[src/rtl/univ_shift_reg.sv]
// Universal N-bit shift register: hold / shift right / shift left / parallel load, optional rotate,
// plus a burst controller that performs a programmed number of shifts under start/busy/done.
module univ_shift_reg #(
  parameter int N  = 8,
  parameter int LW = 4
) (
  input  logic          clk,
  input  logic          reset_n,
  input  logic [1:0]    mode,
  input  logic          rotate,
  input  logic          SI_R,
  input  logic          SI_L,
  input  logic [N-1:0]  D,
  input  logic          start,
  input  logic [LW-1:0] len,
  output logic [N-1:0]  Q,
  output logic          SO_R,
  output logic          SO_L,
  output logic          busy,
  output logic          done
);

  typedef enum logic {S_IDLE, S_BURST} state_t;

  state_t        state_q;
  logic [N-1:0]  q_q, q_d;
  logic [LW-1:0] cnt_q;
  logic          dir_left_q;
  logic          rot_q;
  logic          busy_q;
  logic          done_q;
  logic          accept;

  function automatic logic [N-1:0] shift_f(input logic [N-1:0] cur, input logic left,
                                           input logic rot, input logic si_r, input logic si_l);
    if (left) return {cur[N-2:0], (rot ? cur[N-1] : si_l)};
    else      return {(rot ? cur[0] : si_r), cur[N-1:1]};
  endfunction

  assign accept = (state_q == S_IDLE) && start && ((mode == 2'b01) || (mode == 2'b10));

  // The acceptance cycle itself holds Q; shifting starts on the following edge.
  always_comb begin
    q_d = q_q;
    if (state_q == S_BURST) begin
      q_d = shift_f(q_q, dir_left_q, rot_q, SI_R, SI_L);
    end else if (!accept) begin
      case (mode)
        2'b01:   q_d = shift_f(q_q, 1'b0, rotate, SI_R, SI_L);
        2'b10:   q_d = shift_f(q_q, 1'b1, rotate, SI_R, SI_L);
        2'b11:   q_d = D;
        default: q_d = q_q;
      endcase
    end
  end

  always_ff @(posedge clk or negedge reset_n) begin
    if (!reset_n) begin
      state_q    <= S_IDLE;
      q_q        <= '0;
      cnt_q      <= '0;
      dir_left_q <= 1'b0;
      rot_q      <= 1'b0;
      busy_q     <= 1'b0;
      done_q     <= 1'b0;
    end else begin
      q_q <= q_d;
      case (state_q)
        S_IDLE: begin
          done_q <= 1'b0;
          if (accept) begin
            dir_left_q <= mode[1];
            rot_q      <= rotate;
            cnt_q      <= len;
            if (len != '0) begin
              state_q <= S_BURST;
              busy_q  <= 1'b1;
            end else begin
              done_q  <= 1'b1;
            end
          end
        end
        S_BURST: begin
          cnt_q <= cnt_q - LW'(1);
          if (cnt_q == LW'(1)) begin
            state_q <= S_IDLE;
            busy_q  <= 1'b0;
            done_q  <= 1'b1;
          end
        end
        default: begin
          state_q <= S_IDLE;
          busy_q  <= 1'b0;
          done_q  <= 1'b0;
        end
      endcase
    end
  end

  assign Q    = q_q;
  assign SO_R = q_q[0];
  assign SO_L = q_q[N-1];
  assign busy = busy_q;
  assign done = done_q;

endmodule

[config.mk]
export PLATFORM = asap7
export DESIGN_NAME = univ_shift_reg
export DESIGN_NICKNAME = d
export VERILOG_FILES = /design/src/rtl/univ_shift_reg.sv
export SDC_FILE = /design/constraint.sdc
export NUM_CORES = 1
export LEC_CHECK = 0
export BUFFER_PORTS_ARGS = -buffer_cell BUFx2_ASAP7_75t_R
export CAP_MARGIN = 15
export CORE_MARGIN = 1.2
export CORE_UTILIZATION = 50
export CORNER = BC
export DETAILED_ROUTE_END_ITERATION = 8
export GPL_TIMING_DRIVEN = 0
export PLACE_DENSITY = 0.75
export SLEW_MARGIN = 20
export SYNTH_ARGS = -nofsm -noshare
export SYNTH_HDL_FRONTEND = slang
export SYNTH_SLANG_ARGS = --single-unit
[constraint.sdc]
# times in ps, capacitances in fF
create_clock -name clk -period 430 [get_ports clk]
set_clock_uncertainty 5 [all_clocks]
set_input_delay 64.5 -clock clk [delete_from_list [all_inputs] [get_ports clk]]
set_output_delay 64.5 -clock clk [all_outputs]
set_load 5 [all_outputs]
==> impl_metrics.tcl, run 1 <==
set metrics [dict create \
    yosys_warnings 1 \
    tightest_slew_ps 55.8 \
    port_buffers 30 \
    cts_setup_buffers 0 \
    grt_max_degree 18 \
    yosysTopAreaCell "DFFASRHQNx1" \
    rows 21 \
    cts_resized 0 \
    vias 1483 \
    synth_xor_area_share_pct 0.884 \
    drt-wirelength-per-cell_um 1.63 \
    ys_async_sr_fraction_pct 100 \
    yosysMostFrequentCell "AO21x1" \
    grt_pass1_vias 1401 \
    period_minus_slack_ps 210 \
    grt.overflow.total 0 \
    cts.sinks 17 \
    drc 0 \
    use_m4_pct 2.50 \
    clk_pin_slew_worst_paths_ps 23 \
    power.density_mw_per_mm2 18900 \
    finalPower_uw 430 \
    synth_adder_area_share_pct 0.804 \
    worstPathMaxFanout 4 \
    synth_commonest_cells "AO21x1, DFFASRHQNx1, INVx1, NAND2x1" \
    r2r_cells 5 \
    hold_class "primary input to asynchronous set/reset pin" \
    layout.nets 214 \
    insertion_delay_ps 33 \
    cts_root_buf "BUFx2" \
    numCtsBuffers 3 \
    area_growth_pct 25.2 \
    synthSimpleGateAreaFrac_pct 23.6 \
    critPathKind "register to primary output" \
    hold_violations 0 \
    cp.required_ps 361 \
    drive_gt1_share_pct 36.3 \
    timing.slew.headroom_pct 82.6 \
    grt_first_pass_wirelength_um 629 \
    syn_inst 143 \
    synth_comb_area_leader "compound AO/OA/AOI/OAI gates" \
    syn-cell-area_um2 18.1 \
    ys.flop_type "DFFASRHQNx1" \
    initial_core_util_pct 53.9 \
    synth_area_leaders "DFFASRHQNx1, AO21x1, NAND2x1" \
    setup_viol 0 \
    ys_ff_latch 17 \
    cts_tree "built" \
    dr.first_iter.drc_count 30 \
    top_usage_layer "M2" \
    place_ws_ps 222 \
    ant_nets 0 \
    vdd_ir_drop_max_uv 4840 \
    track_usage_pct 6.94 \
    core_um2 33.7 \
    maxCapViolCount 0 \
    fin_setup_tns_ps 0 \
    die_w_um 8.42 \
    routed_wl_um 383 \
    h-tree-depth 1 \
    rsz0062_at_grt "false" \
    synth_compound_area_share_pct 30.1 \
    die_area_um2 70.9 \
    setup_slack_ps 220 \
    grtUsagem2_pct 16.5 \
    seq_area_frac_synth_pct 35.5 \
    globalplace.congestion 0.502 \
    drt-pass1-iter-count 5 \
    clk_path_buf_depth 2 \
    p_leak_nw 10.9 \
    yosysUniqueCellTypes 25 \
    n_antenna_cell 0 \
    dp_hpwl_um 303 \
    start_kind "register" \
    yosysTopAreaCellShare_pct 35.5 \
    avgSynthCellArea_um2 0.127 \
    cp-end-kind "primary output" \
    via_per_inst 6.31 \
    cts_hold_buf 0 \
    max_freq_mhz 4770 \
    grt_use_m3_pct 12.5 \
    utilization_pct 67.4 \
    arrival_ps 140 \
    status "finished clean" \
    slew_viol_final 0 \
    die_y_um 8.42 \
    fin_crit_sh_pct 48.8 \
    io-pin-count 32 \
]
[worst max-delay path, cell delays in order (launching register included)]
cell and delay (ps):
DFFASRHQNx1 54, INVx1 18, BUFx2 16, BUFx2 18
[where the power goes]
| group | leakage, nW | total, mW | switching (mW) | internal (mW) |
|---|---|---|---|---|
| clock | 0.359 | 0.0448 | 0.0197 | 0.0251 |
| sequential | 1.96 | 0.136 | 0.0353 | 0.101 |
| combinational | 8.57 | 0.249 | 0.135 | 0.114 |
[stage by stage]
step | instances | hold slack (ps) | instance area, µm²
after global routing | 235 | 29.1 | 22.7
after global placement | 231 | 41.1 | 22.2
final | 235 | 29.3 | 22.7
after detailed placement | 231 | 41.6 | 22.2
after CTS | 235 | 30.4 | 22.7
after floorplan | 159 | 39.5 | 18.8
[logic make-up after synthesis]
family,Yosys count
other,1
AO/OA/AOI/OAI,48
flip-flops,17
AND/OR/NAND/NOR,48
adder cells (fa/ha/maj),1
XOR/XNOR,1
buffers and inverters,27
[final timing paths]
kind                       startpoint          to  slack (ps)
min in group clk               rotate       rot_q          41
hold / removal                reset_n        Q[4]          29
hold reg to reg                  busy        busy          41
setup / recovery                 Q[0]        Q[0]         220
setup reg to reg              state_q    cnt_q[3]         255
max in group asynchronous     reset_n  dir_left_q         377
[cell usage in the layout, fill, tap and decap left out, types with 2 or more instances in the layout]
master,Yosys,final
INVx1,15,15
OAI21x1,3,3
NOR2x1,10,10
TIEHIx1,1,17
NAND2x1,15,15
AOI21x1,6,6
AND2x2,9,9
AND3x1,10,10
INVx2,2,2
DFFASRHQNx1,17,17
AO221x1,8,8
OA211x2,10,10
BUFx2,8,41
AO21x1,18,18
[layer usage]
metal | wire (µm) | share of wire, %
M2 | 137 | 36
M3 | 165 | 43
M4 | 60 | 16
M5 | 20 | 5.2
M6 | 0 | 0
M7 | 0 | 0
[layout make-up]
class	instances	area (µm²)
tap	42	1.22
multi-input combinational	98	10.1
inverter	18	0.860
clock buffer	4	0.452
timing repair buffer	30	2.19
fill	183	11.0
sequential	17	6.44
tie	17	0.744
buffer	9	0.729
[flip-flops by register name, indices dropped and copies added (netlist names)]
register	count
Q	8
busy	1
cnt_q	4
dir_left_q	1
done	1
rot_q	1
state_q	1
Note: power is estimated with default switching activity, not from simulation.
==> inputs of run 2 (changes only) <==
Settings changed: ABC_AREA set to 1, PLACE_DENSITY 0.75 to 0.76.
Clock period 430 ps to 190 ps, I/O delays scaled along.
==> run 2 against run 1 <==
Setup slack worse by 210 ps. Combinational power rose to 3.2 times the previous value. Non-clock buffer count up 1. Via count up 3.8%. Sequential power up 140%. Clock power up 130%. Synthesized cell count up 18%. Critical path depth unchanged.
==> impl_metrics.tcl, run 2 <==
set metrics [dict create \
    routed_wl_um 398 \
    p_int_uw 602 \
    dp_hpwl_um 318 \
    max_freq_mhz 5430 \
    fin_setup_tns_ps 0 \
    synth_comb_area_leader "simple AND/OR/NAND/NOR gates" \
    synth_commonest_cells "NAND2x1, INVx1, OAI21x1" \
    cp-end-kind "primary output" \
    syn_inst 169 \
    maxCapViolCount 0 \
    hold_class "primary input to register" \
    yosysTopAreaCellShare_pct 29.3 \
    timing.slew.headroom_pct 82.4 \
    io-pin-count 32 \
    vias 1539 \
    core_um2 42.7 \
    final_cell_mix "BUFx2, NAND2x1, INVx1, OAI21x1" \
    drt-wirelength-per-cell_um 1.49 \
    p_switching_uw 611 \
    r2r_start "state_q" \
    r2r_setup_slack_ps 26 \
    seq_area_frac_synth_pct 29.3 \
    die_w_um 9.03 \
    initial_core_util_pct 51.5 \
    arrival_ps 151 \
    yosysUniqueCellTypes 29 \
    track_usage_pct 6.69 \
    ant_nets 0 \
    p_comb_share_pct 64.8 \
    r2r_end "Q[3]" \
    die_y_um 9.03 \
    port_buffers 29 \
    worstPathMaxFanout 5 \
    cts.sinks 17 \
    via_per_inst 5.74 \
    grt_pass1_vias 1536 \
    vdd_ir_drop_max_uv 7670 \
    h-tree-depth 1 \
    final_common_cell "BUFx2" \
    ys.flop_type "DFFASRHQNx1" \
    largest_reg_flops 8 \
    period_minus_slack_ps 184 \
    place_ws_ps 30.4 \
    yosys_warnings 1 \
    clk_path_buf_depth 2 \
    grt_max_degree 18 \
    synth_compound_area_share_pct 28.8 \
    tightest_slew_ps 56.4 \
    p_seq_share_pct 26.7 \
    cp.required_ps 157 \
    rows 24 \
    yosysTopAreaCell "DFFASRHQNx1" \
    startpoint "Q[7]" \
    cts_root_buf "BUFx2" \
    drive_gt1_share_pct 34.5 \
    setup_slack_ps 5.77 \
    synth_area_leaders "DFFASRHQNx1, OAI21x1, NAND2x1" \
    insertion_delay_ps 33 \
    critPathKind "register to primary output" \
    setup_viol 0 \
    slew_viol_final 0 \
    cp-endpoint "Q[7]" \
    fin_crit_sh_pct 97.0 \
    n_antenna_cell 0 \
    switching_share_pct 50.3 \
    avgSynthCellArea_um2 0.130 \
    hold_violations 0 \
    yosysMostFrequentCell "NAND2x1" \
    die_area_um2 81.6 \
    r2r_cells 6 \
    numCtsBuffers 3 \
    layout.nets 241 \
    syn-cell-area_um2 22.0 \
    globalplace.congestion 0.482 \
    grt.overflow.total 0 \
    synthSimpleGateAreaFrac_pct 30.0 \
    cts_tree "built" \
    synth_xor_area_share_pct 2.25 \
    p_leak_nw 13.2 \
    ys_async_sr_fraction_pct 100 \
    clock_power_share_pct 8.5 \
    clk_pin_slew_worst_paths_ps 24 \
    rsz0062_at_grt "false" \
    start_kind "register" \
    area_growth_pct 21.9 \
    synth_adder_area_share_pct 0 \
    dr.first_iter.drc_count 21 \
    power.density_mw_per_mm2 45200 \
    ys_ff_latch 17 \
    drc 0 \
    grt_first_pass_wirelength_um 689 \
    status "finished clean" \
    drt-pass1-iter-count 3 \
]
==> run 2: cell count changes after synthesis, moves of 8 or more <==
cell and change:
AO21x1 -13, AO221x1 -8, OAI21x1 +16, AND3x1 -8, AOI21x1 +8, OA211x2 -10
==> run 2: repair_timing <==
action,in CTS,in global routing
endpoints found under the setup margin,0,1
endpoints found under the hold margin,17,0
setup buffers,0,1
gates resized for setup,0,0
hold buffers,1,0
==> run 2: worst min path at each step <==
stage,startpoint,end,slack (ps),cells past startpoint
after floorplan,reset_n,Q[0],7,0
after global placement,reset_n,busy,32,1
after detailed placement,reset_n,done,32,1
after CTS,len[3],cnt_q[3],2,3
after global routing,len[3],cnt_q[3],2,3
final,len[3],cnt_q[3],3,3
==> run 2: area by class of cell <==
type	count	area, µm²
Buffer	9	0.875
Clock buffer	4	0.452
Fill cell	262	15.9
Inverter	24	1.18
Multi-Input combinational cell	118	13.4
Sequential cell	17	6.44
Tap cell	48	1.40
Tie cell	17	0.744
Timing Repair Buffer	31	2.27
==> run 2: kinds of logic after synthesis <==
| group | Yosys count |
|---|---|
| buffers and inverters | 33 |
| flip-flops | 17 |
| XOR/XNOR | 3 |
| AO/OA/AOI/OAI | 52 |
| other | 1 |
| AND/OR/NAND/NOR | 63 |
==> run 2: through the flow <==
stage,utilization [%],power (mW),area (µm²),cells,hold slack [ps]
floorplan,-,0.991,22.7,185,6.60
global placement,61.4,1.11,26.2,262,31.7
detailed placement,61.4,1.11,26.2,262,31.9
CTS,62.6,1.21,26.7,267,2.23
global route,62.8,1.26,26.8,268,2.43
finish,62.8,1.21,26.8,268,2.79
==> run 2: critical path, stage by stage (launching register included) <==
cell         delay (ps)
DFFASRHQNx1          60
INVx1                21
BUFx2                17
BUFx2                18
==> run 2: layer usage <==
metal	global-route usage (%)	wire, µm	vias to the layer above
M1	-	-	625
M2	16.2	161	823
M3	12.7	188	69
M4	1.35	29	22
M5	2.27	18	0
M6	0	0	0
M7	0	0	-
==> run 2: power by group through the flow <==
stage / registers, mW / logic, mW / clock network (mW)
after floorplan: 0.319 / 0.672 / 0
after global placement: 0.330 / 0.776 / 0
after detailed placement: 0.331 / 0.781 / 0
after CTS: 0.327 / 0.782 / 0.104
after global routing: 0.329 / 0.828 / 0.108
final: 0.323 / 0.786 / 0.103
